==> config.mk <==
export PLATFORM = asap7
export DESIGN_NAME = axil_reg_slave_flat
export DESIGN_NICKNAME = d
export VERILOG_FILES = /design/src/rtl/axil_reg_slave_if.sv /design/src/rtl/axil_reg_slave.sv /design/src/flat_wrapper.sv
export SDC_FILE = /design/constraint.sdc
export NUM_CORES = 1
export LEC_CHECK = 0
export ABC_AREA = 1
export BUFFER_PORTS_ARGS = -buffer_cell BUFx4_ASAP7_75t_R
export CORE_UTILIZATION = 30
export CORNER = BC
export CTS_BUF_LIST = BUFx8_ASAP7_75t_R BUFx16f_ASAP7_75t_R
export CTS_CLUSTER_DIAMETER = 20
export DETAILED_ROUTE_END_ITERATION = 12
export GPL_TIMING_DRIVEN = 0
export PLACE_DENSITY = 0.56
export SLEW_MARGIN = 20
export SYNTH_ARGS = -nofsm -noshare
export SYNTH_HDL_FRONTEND = slang
export SYNTH_SLANG_ARGS = --single-unit
export TNS_END_PERCENT = 5
==> constraint.sdc <==
# times in ps, capacitances in fF
create_clock -name i_clk -period 515 [get_ports i_clk]
set_clock_uncertainty 20 [all_clocks]
set_input_delay 51.5 -clock i_clk [delete_from_list [all_inputs] [get_ports i_clk]]
set_output_delay 51.5 -clock i_clk [all_outputs]
set_load 3 [all_outputs]
==> src/rtl/axil_reg_slave_if.sv <==
// AXI4-Lite bus bundle (4-bit address, 32-bit data) between the core master and axil_reg_slave.
// The master modport drives VALIDs/payload/response READYs, and the slave modport drives the rest.
interface axil_reg_slave_if;
  logic        S_AXI_AWVALID;
  logic        S_AXI_AWREADY;
  logic [3:0]  S_AXI_AWADDR;
  logic [2:0]  S_AXI_AWPROT;
  logic        S_AXI_WVALID;
  logic        S_AXI_WREADY;
  logic [31:0] S_AXI_WDATA;
  logic [3:0]  S_AXI_WSTRB;
  logic        S_AXI_BVALID;
  logic        S_AXI_BREADY;
  logic [1:0]  S_AXI_BRESP;
  logic        S_AXI_ARVALID;
  logic        S_AXI_ARREADY;
  logic [3:0]  S_AXI_ARADDR;
  logic [2:0]  S_AXI_ARPROT;
  logic        S_AXI_RVALID;
  logic        S_AXI_RREADY;
  logic [31:0] S_AXI_RDATA;
  logic [1:0]  S_AXI_RRESP;

  modport master (
    output S_AXI_AWVALID, S_AXI_AWADDR, S_AXI_AWPROT,
    output S_AXI_WVALID, S_AXI_WDATA, S_AXI_WSTRB,
    output S_AXI_BREADY,
    output S_AXI_ARVALID, S_AXI_ARADDR, S_AXI_ARPROT,
    output S_AXI_RREADY,
    input  S_AXI_AWREADY, S_AXI_WREADY,
    input  S_AXI_BVALID, S_AXI_BRESP,
    input  S_AXI_ARREADY,
    input  S_AXI_RVALID, S_AXI_RDATA, S_AXI_RRESP
  );

  modport slave (
    input  S_AXI_AWVALID, S_AXI_AWADDR, S_AXI_AWPROT,
    input  S_AXI_WVALID, S_AXI_WDATA, S_AXI_WSTRB,
    input  S_AXI_BREADY,
    input  S_AXI_ARVALID, S_AXI_ARADDR, S_AXI_ARPROT,
    input  S_AXI_RREADY,
    output S_AXI_AWREADY, S_AXI_WREADY,
    output S_AXI_BVALID, S_AXI_BRESP,
    output S_AXI_ARREADY,
    output S_AXI_RVALID, S_AXI_RDATA, S_AXI_RRESP
  );
endinterface

==> src/rtl/axil_reg_slave.sv <==
// AXI4-Lite slave with three R/W control regs and one R/O status word. Commit and read-response latency is 1 edge, and B/R are held until READY.
// AW/W stall while BVALID is set, and AR stalls while RVALID is set. AXIL_RO_SLVERR_EN selects SLVERR for writes to reg3.
module axil_reg_slave #(
  parameter logic [31:0] RESET_VAL0 = 32'h0000_0000,
  parameter logic [31:0] RESET_VAL1 = 32'h0000_0000,
  parameter logic [31:0] RESET_VAL2 = 32'h0000_0000
) (
  input  logic               i_clk,
  input  logic               i_reset_n,
  axil_reg_slave_if.slave    s_axi,
  output logic [31:0]        o_reg0,
  output logic [31:0]        o_reg1,
  output logic [31:0]        o_reg2,
  input  logic [31:0]        i_status
);

`ifdef AXIL_RO_SLVERR_EN
  localparam logic [1:0] RO_WR_RESP = 2'b10;
`else
  localparam logic [1:0] RO_WR_RESP = 2'b00;
`endif
  localparam logic [1:0] RESP_OKAY = 2'b00;

  logic        aw_held_q, aw_held_d;
  logic [1:0]  aw_sel_q, aw_sel_d;
  logic        w_held_q, w_held_d;
  logic [31:0] w_data_q, w_data_d;
  logic [3:0]  w_strb_q, w_strb_d;
  logic        bvalid_q, bvalid_d;
  logic [1:0]  bresp_q, bresp_d;
  logic        rvalid_q, rvalid_d;
  logic [31:0] rdata_q, rdata_d;
  logic [31:0] reg0_q, reg0_d;
  logic [31:0] reg1_q, reg1_d;
  logic [31:0] reg2_q, reg2_d;

  logic        awready, wready, arready;
  logic        aw_hs, w_hs, ar_hs, commit;
  logic [1:0]  wr_sel;
  logic [31:0] wr_data;
  logic [3:0]  wr_strb;

  logic unused_ok;
  assign unused_ok = ^{s_axi.S_AXI_AWADDR[1:0], s_axi.S_AXI_ARADDR[1:0],
                       s_axi.S_AXI_AWPROT, s_axi.S_AXI_ARPROT};

  function automatic logic [31:0] apply_strb(input logic [31:0] old_val,
                                             input logic [31:0] new_val,
                                             input logic [3:0]  strb);
    logic [31:0] res;
    res = old_val;
    for (int k = 0; k < 4; k++) begin
      if (strb[k]) res[8*k +: 8] = new_val[8*k +: 8];
    end
    return res;
  endfunction

  assign awready = !aw_held_q && !bvalid_q;
  assign wready  = !w_held_q && !bvalid_q;
  assign arready = !rvalid_q;

  assign aw_hs = s_axi.S_AXI_AWVALID && awready;
  assign w_hs  = s_axi.S_AXI_WVALID && wready;
  assign ar_hs = s_axi.S_AXI_ARVALID && arready;

  // A side that is already held takes precedence over the live bus for the commit payload.
  assign commit  = (aw_held_q || aw_hs) && (w_held_q || w_hs);
  assign wr_sel  = aw_held_q ? aw_sel_q : s_axi.S_AXI_AWADDR[3:2];
  assign wr_data = w_held_q ? w_data_q : s_axi.S_AXI_WDATA;
  assign wr_strb = w_held_q ? w_strb_q : s_axi.S_AXI_WSTRB;

  always_comb begin
    aw_held_d = aw_held_q;
    aw_sel_d  = aw_sel_q;
    w_held_d  = w_held_q;
    w_data_d  = w_data_q;
    w_strb_d  = w_strb_q;
    bvalid_d  = bvalid_q;
    bresp_d   = bresp_q;
    reg0_d    = reg0_q;
    reg1_d    = reg1_q;
    reg2_d    = reg2_q;

    if (bvalid_q && s_axi.S_AXI_BREADY) bvalid_d = 1'b0;

    if (commit) begin
      aw_held_d = 1'b0;
      w_held_d  = 1'b0;
      bvalid_d  = 1'b1;
      bresp_d   = RESP_OKAY;
      case (wr_sel)
        2'd0:    reg0_d  = apply_strb(reg0_q, wr_data, wr_strb);
        2'd1:    reg1_d  = apply_strb(reg1_q, wr_data, wr_strb);
        2'd2:    reg2_d  = apply_strb(reg2_q, wr_data, wr_strb);
        default: bresp_d = RO_WR_RESP;
      endcase
    end else begin
      if (aw_hs) begin
        aw_held_d = 1'b1;
        aw_sel_d  = s_axi.S_AXI_AWADDR[3:2];
      end
      if (w_hs) begin
        w_held_d = 1'b1;
        w_data_d = s_axi.S_AXI_WDATA;
        w_strb_d = s_axi.S_AXI_WSTRB;
      end
    end
  end

  // Read captures the pre-write register value, so a same-edge write is not visible yet.
  always_comb begin
    rvalid_d = rvalid_q;
    rdata_d  = rdata_q;
    if (ar_hs) begin
      rvalid_d = 1'b1;
      case (s_axi.S_AXI_ARADDR[3:2])
        2'd0:    rdata_d = reg0_q;
        2'd1:    rdata_d = reg1_q;
        2'd2:    rdata_d = reg2_q;
        default: rdata_d = i_status;
      endcase
    end else if (rvalid_q && s_axi.S_AXI_RREADY) begin
      rvalid_d = 1'b0;
    end
  end

  always_ff @(posedge i_clk or negedge i_reset_n) begin
    if (!i_reset_n) begin
      aw_held_q <= 1'b0;
      aw_sel_q  <= 2'd0;
      w_held_q  <= 1'b0;
      w_data_q  <= 32'd0;
      w_strb_q  <= 4'd0;
      bvalid_q  <= 1'b0;
      bresp_q   <= 2'b00;
      rvalid_q  <= 1'b0;
      rdata_q   <= 32'd0;
      reg0_q    <= RESET_VAL0;
      reg1_q    <= RESET_VAL1;
      reg2_q    <= RESET_VAL2;
    end else begin
      aw_held_q <= aw_held_d;
      aw_sel_q  <= aw_sel_d;
      w_held_q  <= w_held_d;
      w_data_q  <= w_data_d;
      w_strb_q  <= w_strb_d;
      bvalid_q  <= bvalid_d;
      bresp_q   <= bresp_d;
      rvalid_q  <= rvalid_d;
      rdata_q   <= rdata_d;
      reg0_q    <= reg0_d;
      reg1_q    <= reg1_d;
      reg2_q    <= reg2_d;
    end
  end

  assign s_axi.S_AXI_AWREADY = awready;
  assign s_axi.S_AXI_WREADY  = wready;
  assign s_axi.S_AXI_BVALID  = bvalid_q;
  assign s_axi.S_AXI_BRESP   = bresp_q;
  assign s_axi.S_AXI_ARREADY = arready;
  assign s_axi.S_AXI_RVALID  = rvalid_q;
  assign s_axi.S_AXI_RDATA   = rdata_q;
  assign s_axi.S_AXI_RRESP   = RESP_OKAY;

  assign o_reg0 = reg0_q;
  assign o_reg1 = reg1_q;
  assign o_reg2 = reg2_q;

endmodule

==> src/flat_wrapper.sv <==
// flat-port wrapper written by rule: the top's interface ports become plain ports
module axil_reg_slave_flat 
#(
  parameter logic [31:0] RESET_VAL0 = 32'h0000_0000,
  parameter logic [31:0] RESET_VAL1 = 32'h0000_0000,
  parameter logic [31:0] RESET_VAL2 = 32'h0000_0000
)
  (i_clk, i_reset_n, o_reg0, o_reg1, o_reg2, i_status, s_axi_S_AXI_AWVALID, s_axi_S_AXI_AWADDR, s_axi_S_AXI_AWPROT, s_axi_S_AXI_WVALID, s_axi_S_AXI_WDATA, s_axi_S_AXI_WSTRB, s_axi_S_AXI_BREADY, s_axi_S_AXI_ARVALID, s_axi_S_AXI_ARADDR, s_axi_S_AXI_ARPROT, s_axi_S_AXI_RREADY, s_axi_S_AXI_AWREADY, s_axi_S_AXI_WREADY, s_axi_S_AXI_BVALID, s_axi_S_AXI_BRESP, s_axi_S_AXI_ARREADY, s_axi_S_AXI_RVALID, s_axi_S_AXI_RDATA, s_axi_S_AXI_RRESP);
  axil_reg_slave_if s_axi_i ();
  input  logic i_clk;
  input  logic i_reset_n;
  output logic [31:0] o_reg0;
  output logic [31:0] o_reg1;
  output logic [31:0] o_reg2;
  input  logic [31:0] i_status;
  input wire logic [$bits(s_axi_i.S_AXI_AWVALID)-1:0] s_axi_S_AXI_AWVALID;
  input wire logic [$bits(s_axi_i.S_AXI_AWADDR)-1:0] s_axi_S_AXI_AWADDR;
  input wire logic [$bits(s_axi_i.S_AXI_AWPROT)-1:0] s_axi_S_AXI_AWPROT;
  input wire logic [$bits(s_axi_i.S_AXI_WVALID)-1:0] s_axi_S_AXI_WVALID;
  input wire logic [$bits(s_axi_i.S_AXI_WDATA)-1:0] s_axi_S_AXI_WDATA;
  input wire logic [$bits(s_axi_i.S_AXI_WSTRB)-1:0] s_axi_S_AXI_WSTRB;
  input wire logic [$bits(s_axi_i.S_AXI_BREADY)-1:0] s_axi_S_AXI_BREADY;
  input wire logic [$bits(s_axi_i.S_AXI_ARVALID)-1:0] s_axi_S_AXI_ARVALID;
  input wire logic [$bits(s_axi_i.S_AXI_ARADDR)-1:0] s_axi_S_AXI_ARADDR;
  input wire logic [$bits(s_axi_i.S_AXI_ARPROT)-1:0] s_axi_S_AXI_ARPROT;
  input wire logic [$bits(s_axi_i.S_AXI_RREADY)-1:0] s_axi_S_AXI_RREADY;
  output wire logic [$bits(s_axi_i.S_AXI_AWREADY)-1:0] s_axi_S_AXI_AWREADY;
  output wire logic [$bits(s_axi_i.S_AXI_WREADY)-1:0] s_axi_S_AXI_WREADY;
  output wire logic [$bits(s_axi_i.S_AXI_BVALID)-1:0] s_axi_S_AXI_BVALID;
  output wire logic [$bits(s_axi_i.S_AXI_BRESP)-1:0] s_axi_S_AXI_BRESP;
  output wire logic [$bits(s_axi_i.S_AXI_ARREADY)-1:0] s_axi_S_AXI_ARREADY;
  output wire logic [$bits(s_axi_i.S_AXI_RVALID)-1:0] s_axi_S_AXI_RVALID;
  output wire logic [$bits(s_axi_i.S_AXI_RDATA)-1:0] s_axi_S_AXI_RDATA;
  output wire logic [$bits(s_axi_i.S_AXI_RRESP)-1:0] s_axi_S_AXI_RRESP;
  assign s_axi_i.S_AXI_AWVALID = s_axi_S_AXI_AWVALID;
  assign s_axi_i.S_AXI_AWADDR = s_axi_S_AXI_AWADDR;
  assign s_axi_i.S_AXI_AWPROT = s_axi_S_AXI_AWPROT;
  assign s_axi_i.S_AXI_WVALID = s_axi_S_AXI_WVALID;
  assign s_axi_i.S_AXI_WDATA = s_axi_S_AXI_WDATA;
  assign s_axi_i.S_AXI_WSTRB = s_axi_S_AXI_WSTRB;
  assign s_axi_i.S_AXI_BREADY = s_axi_S_AXI_BREADY;
  assign s_axi_i.S_AXI_ARVALID = s_axi_S_AXI_ARVALID;
  assign s_axi_i.S_AXI_ARADDR = s_axi_S_AXI_ARADDR;
  assign s_axi_i.S_AXI_ARPROT = s_axi_S_AXI_ARPROT;
  assign s_axi_i.S_AXI_RREADY = s_axi_S_AXI_RREADY;
  assign s_axi_S_AXI_AWREADY = s_axi_i.S_AXI_AWREADY;
  assign s_axi_S_AXI_WREADY = s_axi_i.S_AXI_WREADY;
  assign s_axi_S_AXI_BVALID = s_axi_i.S_AXI_BVALID;
  assign s_axi_S_AXI_BRESP = s_axi_i.S_AXI_BRESP;
  assign s_axi_S_AXI_ARREADY = s_axi_i.S_AXI_ARREADY;
  assign s_axi_S_AXI_RVALID = s_axi_i.S_AXI_RVALID;
  assign s_axi_S_AXI_RDATA = s_axi_i.S_AXI_RDATA;
  assign s_axi_S_AXI_RRESP = s_axi_i.S_AXI_RRESP;
  axil_reg_slave #(.RESET_VAL0(RESET_VAL0), .RESET_VAL1(RESET_VAL1), .RESET_VAL2(RESET_VAL2)) u_core (.i_clk(i_clk), .i_reset_n(i_reset_n), .s_axi(s_axi_i), .o_reg0(o_reg0), .o_reg1(o_reg1), .o_reg2(o_reg2), .i_status(i_status));
endmodule
; After elaboration in Yosys (flattened, before gate mapping)
; Cells that the tools add are included.
; Widths: inputs -> output; s select.
[totals]
input_bits = 89
out_inout_bits = 137
word_cells = 71
ff_bits = 170
[op_classes]
eq_ne = 4
n_bitwise = 1
reduce_logical = 34
n_mux = 12
[ops]
columns = cell, n
row1 = $pmux 32 s3, 1
row2 = $reduce_and 3->1, 12
row3 = $mux 32, 1
row4 = $logic_and 1x1->1, 8
row5 = $mux 1, 8
row6 = $reduce_bool 2->1, 4
row7 = $eq 2x1->1 const B, 2
row8 = $eq 2x2->1 const B, 2
row9 = $logic_not 1->1, 4
row10 = $logic_not 2->1, 2
row11 = $mux 4, 1
row12 = $reduce_and 2->1, 2
row13 = $logic_or 1x1->1, 2
row14 = $mux 2, 1
row15 = $not 1->1, 1

; Longest topological paths before layout
; Gate-level depths: netlist of run 1.
[logic_depth]
word_depth = 7
ltp_mapped = 8
mapped_depth_nobuf = 6

; Worst setup path after synthesis of run 1
; No wires, ideal clock.
[synth_path]
path_type = reg2reg
startpoint = register u_core.aw_held_q
endpoint = register u_core.reg0_q[10], in the netlist u_core.o_reg0[10]
slack_ps = 298.5
arrival_ps = 181.5
setup_ps = 15.0
path_stages_with_launch = 9
required_ps = 480.0
n_path_buf = 2
cell_sequence = DFFASRHQNx1 BUFx12f INVx5 AOI21x1 NOR2x2 NAND2x2 BUFx12f OAI21x1 NAND2x2
[synth_between]
elab_chain_len = 6
word_cells_on_any_way = 8
cone_classes = mux (1) / reduce/logical (7)
[synth_lines]
columns = element, line
row1 = "start, declared", axil_reg_slave.sv:24  ; logic aw_held_q, aw_held_d;
row2 = "start signal, assigned", axil_reg_slave.sv:142  ; aw_held_q <= aw_held_d;
row3 = $logic_not 1->1, axil_reg_slave.sv:58  ; assign awready = !aw_held_q && !bvalid_q;
row4 = $logic_and 1x1->1, axil_reg_slave.sv:58
row5 = $logic_and 1x1->1, axil_reg_slave.sv:62  ; assign aw_hs = s_axi.S_AXI_AWVALID && awready;
row6 = $logic_or 1x1->1, axil_reg_slave.sv:67  ; assign commit = (aw_held_q || aw_hs) && (w_held_q || w_hs);
row7 = $logic_and 1x1->1, axil_reg_slave.sv:67
row8 = $reduce_and 3->1 (no line) (*), -
row9 = "end signal, assigned", axil_reg_slave.sv:151  ; reg0_q <= reg0_d;
row10 = "end, declared", axil_reg_slave.sv:33  ; logic [31:0] reg0_q, reg0_d;
; Mark *: on every way between the ends. The rest lies on a longest branch, timed or not.
; A chain may end at the register's enable or synchronous reset.

; Final worst setup path of run 1
[layout_path]
startpoint = register u_core.w_held_q
endpoint = output port s_axi_S_AXI_WREADY
[layout_between]
elab_chain_len = 2
[layout_lines]
columns = element, line
row1 = "start, declared", axil_reg_slave.sv:26  ; logic w_held_q, w_held_d;
row2 = "start signal, assigned", axil_reg_slave.sv:144  ; w_held_q <= w_held_d;
row3 = $logic_not 1->1, axil_reg_slave.sv:59  ; assign wready = !w_held_q && !bvalid_q;
row4 = $logic_and 1x1->1, axil_reg_slave.sv:59
row5 = "end, declared", flat_wrapper.sv:28  ; output wire logic [$bits(s_axi_i.S_AXI_WREADY)-1:0] s_axi_S_AXI_WREADY;
; No other way between the ends.

==> results of run 1 <==
flip-flops by register name, indices dropped and copies added (netlist names):
| register | count |
|---|---|
| u_core.aw_sel_q | 2 |
| u_core.s_axi.S_AXI_RDATA | 32 |
| u_core.o_reg2 | 32 |
| u_core.o_reg0 | 32 |
| u_core.w_held_q | 1 |
| u_core.w_strb_q | 4 |
| u_core.s_axi.S_AXI_BVALID | 1 |
| u_core.o_reg1 | 32 |
| u_core.s_axi.S_AXI_RVALID | 1 |
| u_core.w_data_q | 32 |
| u_core.aw_held_q | 1 |
cells by family after synthesis:
| kind of cell | count (synthesis) |
|---|---|
| compound gates | 284 |
| simple gates | 382 |
| other cells | 2 |
| buf+inv | 230 |
| flops | 170 |
stage by stage:
| step | hold WS, ps | power (mW) | instances | area, um^2 | setup WS, ps |
|---|---|---|---|---|---|
| floorplan | 14.60 | 2.412 | 1240 | 164.9 | 298.5 |
| global placement | 27.52 | 2.961 | 1619 | 191.3 | 246.0 |
| global route | 0.3181 | 3.646 | 1742 | 205.2 | 254.5 |
| finish | 2.363 | 3.525 | 1742 | 205.2 | 261.1 |
| CTS | 0.09773 | 3.552 | 1733 | 204.5 | 259.7 |
| detailed placement | 27.61 | 2.974 | 1621 | 192.0 | 247.1 |
synth_stat cells, types with 3 or more instances:
master / instances / area [um^2]
OA21x2: 68 / 6.940
NOR2x2: 7 / 1.021
AO21x1: 35 / 3.062
INVx2: 25 / 1.458
BUFx4f: 3 / 0.3499
DFFASRHQNx1: 170 / 64.44
BUFx2: 44 / 3.208
AOI21x1: 48 / 5.599
AND2x2: 24 / 2.100
AOI22x1: 15 / 2.187
OAI21x1: 110 / 12.83
NOR2x1: 77 / 6.736
BUFx12f: 5 / 1.312
AND3x1: 13 / 1.137
NAND2x2: 86 / 12.54
BUFx6f: 13 / 1.895
NAND2x1: 78 / 6.823
NAND3x1: 96 / 15.40
BUFx3: 8 / 0.6998
INVx1: 130 / 5.686
AOI211x1: 8 / 1.400
worst reg2reg max path, stage delays in order (launching register included):
cell and delay [ps]:
DFFASRHQNx1 48, BUFx12f 20, OAI21x1 27, NOR2x2 27
INVx2 22, BUFx2 40, OAI21x1 19, NAND2x2 11
layer usage:
layer / global-route usage [%] / up-vias
M7: 0 / -
M6: 0 / 0
M5: 1.964 / 0
M4: 2.428 / 142
M3: 18.14 / 582
M2: 21.68 / 6613
M1: - / 4211
area by class of cell:
class	instances	area (um^2)	share of cell area [%]
Multi-Input combinational cell	666	78.06	38.04
Sequential cell	170	64.44	31.41
Timing Repair Buffer	302	28.68	13.98
Tie cell	174	7.611	3.709
Buffer	73	7.465	3.638
Inverter	157	7.334	3.574
Clock buffer	20	5.832	2.842
Tap cell	168	4.899	2.387
Clock inverter	12	0.8748	0.4263
path summary, 6_finish.rpt:
path	startpoint	endpoint	cells after the start
worst max-delay path	u_core.w_held_q	s_axi_S_AXI_WREADY	3
worst min-delay path	i_status[20]	u_core.s_axi.S_AXI_RDATA[20]	4
worst max register to register	u_core.aw_held_q	u_core.o_reg0[11]	7
worst min register to register	u_core.o_reg0[28]	u_core.o_reg0[28]	3
max in group asynchronous	i_reset_n	u_core.w_data_q[11]	6
min in group asynchronous	i_reset_n	u_core.o_reg1[19]	4
power by group:
part           internal, mW  switching [mW]  leakage [nW]
sequential            0.817           0.124          19.7
combinational         0.805            1.22          82.1
clock                 0.333           0.226          6.41
total                  1.95            1.57           108
==> flow_summary.toml, run 1 <==
[synth]
synth-compound-area-share_pct = 20.34
synth-seq-cells = 170
synthXorXnorAreaFrac_pct = 0
synthCells = 1068
async_reset_ff_share_pct = 100.0
ys.flop_type = "DFFASRHQNx1"
netlist_area_um2 = 157.4
ys_seq_area_share_pct = 40.94
synth_comb_area_leader = "simple AND/OR/NAND/NOR gates"
ys_warn_count = 1
ys_types = 26
synth.avg_cell_area_um2 = 0.1474
yosys.area_share.simple_pct = 29.25
synthAdderAreaFrac_pct = 0

[placed_design]
dp.final_hpwl_um = 3649
place.gp.congestion = 0.5620
portBuffers = 211

[outcome]
status = "finished clean"

[timing]
rsz0062_at_grt = "false"
maxSlewViolCount = 0
final.period_utilization_pct = 49.30
tightestPinTransition_ps = 143.6
slew_headroom_pct = 55.14
setup_tns_ps = 0
hold_viol = 0
setup_viol_count_final = 0
fin_crit_ps = 253.9
fmax_ghz = 3.939

[clock_network]
path_clk_slew_ps = 13
root_buffer = "BUFx8"
clkLatencyLatePin_ps = 62
cts_resized = 0
cts_tree = "done"
cts_buffers = 17
clock_path_buffers = 2
cts_setup_buffers = 0
cts.sink_count = 170
ctsHoldBuffers = 80
htreeDepth = 4

[power]
leakagePower_nw = 108.3
max-vdd-ir-drop_mv = 3.815
powerDensity_mw_per_mm2 = 17180

[run]
max_cap_viol_count = 0

[setup_path]
crit_buf_inv = 2
cp_max_fo = 10
slowest_stage = "DFFASRHQNx1"
start_kind = "flop"
worstPathCellList = "BUFx4f, AND2x2, BUFx4"
cp.arrival_ps = 182
crit_family = "flip-flops"
worstSetupPathType = "reg -> out"
crit_path_end_kind = "primary output"
r2r_slack_ps = 264
worstPathRequired_ps = 444
cpPeakStageDelay_ps = 50

[drt]
first_pass_iters = 4
m4WireLength_um = 342
final_antenna_net_count = 0
initialDrtViolationCount = 147
route.detailed.drc = 0
wl_m3_um = 2229
wl_per_cell_um = 2.653
highest_layer = "M5"
vias = 11550
wl_um = 4622
drt-m2-wl_um = 1922
viasPerCell = 6.629

[global_routing]
overflow = 0
grt_max_degree = 64
first_global_vias = 10540
grtUsageTotal_pct = 9.067
grt_pass1_wl_um = 6674

[finish]
antenna-diode-count = 0
final_common_cell = "BUFx4"
final_cell_mix = "210 x BUFx4, 170 x DFFASRHQNx1, 170 x TIEHIx1, 133 x BUFx2, 131 x INVx1"
fin_nets = 1650
fill_cells = 2648
area_delta_synth_final_pct = 30.38
drive_above_1_share_pct = 39.33
fin_util_pct = 39.61

[floorplanning]
die_w_um = 24.90
ios = 226
chipHeight_um = 24.90
fp-row-count = 84
start_util_pct = 30.38
coreArea_um2 = 518.1
die_area_um2 = 620.2

[worst_hold_path]
hold_path.class = "in -> reg"
(Power assumes the default switching activity.)
==> run 2: changes to the inputs <==
- clock period: 515 -> 255 ps (I/O delays scaled with it)
==> run 2 against run 1 <==
Compared with the run above:
- cell area rose by 6.1%
- hold slack got worse by 0.33 ps
- non-clock buffer count rose by 171
- worst setup slack worse by 250 ps
- critical endpoint is now u_core.o_reg0[13]
- largest cell class unchanged
==> flow_summary.toml, run 2 (synthesis results as in run 1) <==
[timing]
maxSlewViolCount = 0
fmax_ghz = 4.043
slew_headroom_pct = 38.78
setup_viol_count_final = 0
tightestPinTransition_ps = 195.9
setup_tns_ps = 0
rsz0062_at_grt = "false"
final.period_utilization_pct = 96.99
hold_viol = 0
fin_crit_ps = 247.3

[setup_path]
crit_path_end_kind = "flop"
cp_common_cell = "OAI21x1"
cpPeakStageDelay_ps = 49
crit_family = "buffers and inverters"
worstSetupPathType = "reg -> reg"
slowest_stage = "DFFASRHQNx1"
worst-path-stages = 7
crit_buf_inv = 3
cp.arrival_ps = 273
cp_max_fo = 10
start_kind = "flop"
worstPathRequired_ps = 280
r2r_cells = 7
worstPathCellList = "BUFx12f, OAI21x1, NOR2x2, INVx2, BUFx2, OAI21x1, NAND2x2"

[floorplanning]
chipHeight_um = 24.90
die_area_um2 = 620.2
coreArea_um2 = 518.1
start_util_pct = 30.38
die_w_um = 24.90
ios = 226
fp-row-count = 84

[drt]
wl_per_cell_um = 2.471
initialDrtViolationCount = 126
final_antenna_net_count = 0
first_pass_iters = 4
vias = 12370
route.detailed.drc = 0
viasPerCell = 6.466
wl_um = 4727

[finish]
final_cell_mix = "301 x BUFx2, 210 x BUFx4, 170 x DFFASRHQNx1, 170 x TIEHIx1, 131 x INVx1"
final_common_cell = "BUFx2"
drive_above_1_share_pct = 45.27
antenna-diode-count = 0
area_delta_synth_final_pct = 38.32
fin_cells = 1913
fin_nets = 1821
fill_cells = 2732

[clock_network]
root_buffer = "BUFx8"
htreeDepth = 4
cts.sink_count = 170
clkLatencyLatePin_ps = 61
cts_tree = "done"
cts_setup_buffers = 0
cts_buffers = 17
clock_path_buffers = 2
path_clk_slew_ps = 12

[power]
total_switching_power_mw = 3.228
clkPwrFrac_pct = 15.5
internal-power_mw = 4.107
powerDensity_mw_per_mm2 = 33690
totalPowerFinal_mw = 7.336
p_seq_share_pct = 25.9
max-vdd-ir-drop_mv = 8.011
leakagePower_nw = 116.5
switching_share_pct = 44.01
combPwrFrac_pct = 58.6

[run]
max_cap_viol_count = 0

[global_routing]
first_global_vias = 11500
overflow = 0
grt_max_degree = 64
grtUsageTotal_pct = 9.318
grt_pass1_wl_um = 6934

[placed_design]
place.gp.congestion = 0.5620
dp.cells = 1621
portBuffers = 211
dp.final_hpwl_um = 3649

[worst_hold_path]
hold_path.class = "in -> reg"
hold_depth = 6

[outcome]
status = "finished clean"
run 2: cell type report:
class / instances / area, um^2 / share of cell area [%]
Clock buffer: 20 / 5.832 / 2.679
Clock inverter: 12 / 0.8748 / 0.4018
Sequential cell: 170 / 64.44 / 29.60
Tie cell: 174 / 7.611 / 3.496
Buffer: 73 / 7.509 / 3.449
Multi-Input combinational cell: 666 / 78.06 / 35.86
Inverter: 157 / 7.334 / 3.369
Tap cell: 168 / 4.899 / 2.250
Timing Repair Buffer: 473 / 41.14 / 18.90
run 2: per-layer routing:
metal	wire length, um	share of wire [%]	track usage, %
M2	1945	41	22.25
M4	345	7.3	2.190
M6	0	0	0
M7	0	0	0
M5	136	2.9	1.919
M3	2299	49	18.98
run 2: final timing paths:
path | slack [ps] | end | from
hold reg to reg | 28 | u_core.o_reg0[28] | u_core.o_reg0[28]
min in group asynchronous | 8 | u_core.s_axi.S_AXI_RDATA[25] | i_reset_n
hold / removal | 2 | u_core.s_axi.S_AXI_RDATA[5] | s_axi_S_AXI_ARADDR[2]
setup / recovery | 8 | u_core.o_reg0[13] | u_core.aw_held_q
max in group asynchronous | 108 | u_core.w_data_q[15] | i_reset_n
setup reg to reg | 8 | u_core.o_reg0[13] | u_core.aw_held_q
run 2: worst register-to-register path, delay by kind of cell, from the launching register on:
family,cells,stage delay [ps]
buffers and inverters,3,80
AOI/OAI and AO/OA,2,45
and+or+nand+nor,2,38
DFF,1,49
run 2: stage by stage:
step	instance area, um^2	setup WS, ps	utilization (%)	hold slack [ps]
final	217.7	7.664	42.02	2.031
after global routing	217.7	0.4615	42.02	1.338
after CTS	217.7	7.304	42.02	0.3535
after detailed placement	192.0	12.10	37.06	17.75
after global placement	191.3	12.02	36.94	17.61
after floorplan	164.9	38.49	-	-11.40
run 2: what timing repair did:
item / CTS / global route
hold endpoints to repair: 244 / 0
setup endpoints to repair: 0 / 21
resized for setup: 0 / 3
hold buffers: 260 / 0
run 2: power by group through the flow:
stage	registers [mW]	logic (mW)	clock network, mW
final	1.90	4.30	1.13
after global routing	1.93	4.48	1.18
after CTS	1.90	4.32	1.15
after detailed placement	1.92	4.08	0
after global placement	1.92	4.06	0
after floorplan	1.90	2.97	0
==> run 3: changes to the inputs <==
- ABC_AREA: 1 -> unset
- CAP_MARGIN: unset -> 0
- PLACE_DENSITY: 0.56 -> 0.57
==> run 3 against run 2 <==
Compared with the run above:
- utilization up 0.56 points
- maximum frequency up 5.9%
- flip-flop and latch count is the same
- combinational power down 27%
- critical endpoint is now u_core.o_reg1[18]
- global-route usage down 0.44 points
- via count fell by 13%
- power is 13% lower
- cell area shrank 13%
==> flow_summary.toml, run 3 <==
[placed_design]
place.gp.congestion = 0.5734
dp.final_hpwl_um = 3072
portBuffers = 211

[setup_path]
worstReg2RegStart = "u_core.w_held_q"
cp.arrival_ps = 258
crit_end = "u_core.o_reg1[18]"
cp_max_fo = 10
slowest_stage = "DFFASRHQNx1"
r2r-end = "u_core.o_reg1[18]"
worstSetupPathType = "reg -> reg"
r2r_slack_ps = 21
cpPeakStageDelay_ps = 52
worstPathRequired_ps = 279
r2r_cells = 6
start_kind = "flop"
worstPathCellList = "BUFx6f, AOI22x1, AND3x1, BUFx3, BUFx4f, OA21x2"
startpoint = "u_core.w_held_q"
crit_path_end_kind = "flop"

[synth]
synth_area_leaders = "DFFASRHQNx1 48%, OA21x2 11%, NAND2x1 10%, INVx1 6.2%, OA222x2 4.2%"
synth.avg_cell_area_um2 = 0.1380
async_reset_ff_share_pct = 100.0
yosysMostFrequentCell = "INVx1"
ys_warn_count = 1
synth-seq-cells = 170
yosys.area.top_type = "DFFASRHQNx1"
ys_seq_area_share_pct = 48.01
yosysTopAreaCellShare_pct = 48.01
synthCells = 973
synthTopCellsByCount = "190 x INVx1, 170 x DFFASRHQNx1, 155 x NAND2x1, 142 x OA21x2, 57 x AO21x1"
ys_types = 29
ys.flop_type = "DFFASRHQNx1"
netlist_area_um2 = 134.2

[outcome]
status = "finished clean"

[finish]
area_delta_synth_final_pct = 41.06
fin_nets = 1657
final_cell_mix = "224 x BUFx2, 210 x BUFx4, 190 x INVx1, 170 x DFFASRHQNx1, 170 x TIEHIx1"
fin_util_pct = 42.58
fill_cells = 2428
antenna-diode-count = 0
drive_above_1_share_pct = 44.97
final_common_cell = "BUFx2"

[worst_hold_path]
hold_path.class = "in -> reg"

[clock_network]
cts_buffers = 17
path_clk_slew_ps = 12
cts.sink_count = 170
cts_tree = "done"
root_buffer = "BUFx8"
cts_setup_buffers = 0
clkLatencyLatePin_ps = 62
ctsHoldBuffers = 191
clock_path_buffers = 2
htreeDepth = 4
cts_resized = 0

[drt]
vias = 10750
initialDrtViolationCount = 205
final_antenna_net_count = 0
wl_per_cell_um = 2.230
route.detailed.drc = 0
viasPerCell = 6.187
first_pass_iters = 4
wl_um = 3873

[floorplanning]
coreArea_um2 = 444.7
die_area_um2 = 536.1
chipHeight_um = 23.15
ios = 226
start_util_pct = 30.19
fp-row-count = 78
die_w_um = 23.15

[timing]
slew_headroom_pct = 53.66
setup_tns_ps = 0
hold_viol = 0
rsz0062_at_grt = "false"
tightestPinTransition_ps = 148.3
setup_viol_count_final = 0
whs_ps = 2.805
fin_crit_ps = 233.6
maxSlewViolCount = 0
final.period_utilization_pct = 91.60
fmax_ghz = 4.281

[power]
switching_share_pct = 35.75
max-vdd-ir-drop_mv = 8.235
powerDensity_mw_per_mm2 = 33710
combPwrFrac_pct = 49.4
p_seq_share_pct = 32.7
clkPwrFrac_pct = 17.9
leakagePower_nw = 103.1
total_switching_power_mw = 2.282
internal-power_mw = 4.101

[global_routing]
first_global_vias = 10170
grt_max_degree = 67
grtUsageTotal_pct = 8.878
overflow = 0
grt_pass1_wl_um = 5818

[run]
max_cap_viol_count = 0
[run 3: cell count changes after synthesis, sizes merged, moves of 32 or more]
cell | before | now
INV | 157 | 190
NAND3 | 97 | 0
NOR2 | 84 | 39
OA21 | 68 | 142
OA222 | 0 | 32
OAI21 | 110 | 1
[run 3: worst max-delay path, delay by kind of cell (launching register included)]
kind	cells	cell delay [ps]
flops	1	52
simple gates	1	27
buf+inv	3	66
compound gates	2	44
[run 3: cell type report]
cell class | instances | area, um^2 | area share, %
timing repair buffer | 404 | 36.11 | 19.07
tap | 156 | 4.549 | 2.402
tie | 174 | 7.611 | 4.019
sequential | 170 | 64.44 | 34.03
clock buffer | 20 | 5.832 | 3.080
buffer | 70 | 7.567 | 3.996
inverter | 190 | 8.311 | 4.389
multi-input combinational | 541 | 53.83 | 28.43
clock inverter | 12 | 1.094 | 0.5775
[run 3: worst min-delay path by stage]
stage	startpoint	to	cells after the start	slack [ps]
after global routing	s_axi_S_AXI_WDATA[11]	u_core.w_data_q[11]	5	0.8
after floorplan	i_reset_n	u_core.aw_held_q	0	-11
final	s_axi_S_AXI_WDATA[10]	u_core.w_data_q[10]	5	3
after detailed placement	i_reset_n	u_core.s_axi.S_AXI_BVALID	1	17
after global placement	s_axi_S_AXI_BREADY	u_core.s_axi.S_AXI_BVALID	2	18
after CTS	s_axi_S_AXI_WDATA[11]	u_core.o_reg2[11]	6	0.6
[run 3: cells by family (layout without fill, tap and decap cells)]
kind of cell           Yosys count  count (layout)  share of synthesized area (%)
AO/OA/AOI/OAI                  273             273                          22.46
buffers and inverters          260             696                          11.83
flip-flops                     170             170                          48.01
other                            2             174                        0.06517
AND/OR/NAND/NOR                268             268                          17.64
[run 3: power by group through the flow]
| stage | clock [mW] | sequential (mW) | combinational, mW |
|---|---|---|---|
| floorplan | 0 | 2.05 | 2.00 |
| global placement | 0 | 2.11 | 2.96 |
| detailed placement | 0 | 2.11 | 2.98 |
| CTS | 1.16 | 2.09 | 3.17 |
| global route | 1.19 | 2.12 | 3.29 |
| finish | 1.14 | 2.09 | 3.15 |
[run 3: metrics by stage]
stage | instance area, um^2 | setup slack [ps] | cells | total power, mW
after CTS | 189.4 | 24.86 | 1737 | 6.422
final | 189.4 | 21.42 | 1737 | 6.383
after global placement | 167.8 | 28.13 | 1512 | 5.067
after global routing | 189.4 | 15.94 | 1737 | 6.605
after floorplan | 141.8 | 47.31 | 1145 | 4.051
after detailed placement | 168.5 | 27.68 | 1514 | 5.084
[run 3: per-layer routing]
metal / part of all wire, % / track usage, % / wire [um]
M2: 39 / 19.97 / 1518
M3: 49 / 17.98 / 1889
M4: 8.4 / 2.922 / 324
M5: 3.6 / 2.559 / 139
M6: 0 / 0 / 0
M7: 0 / 0 / 0
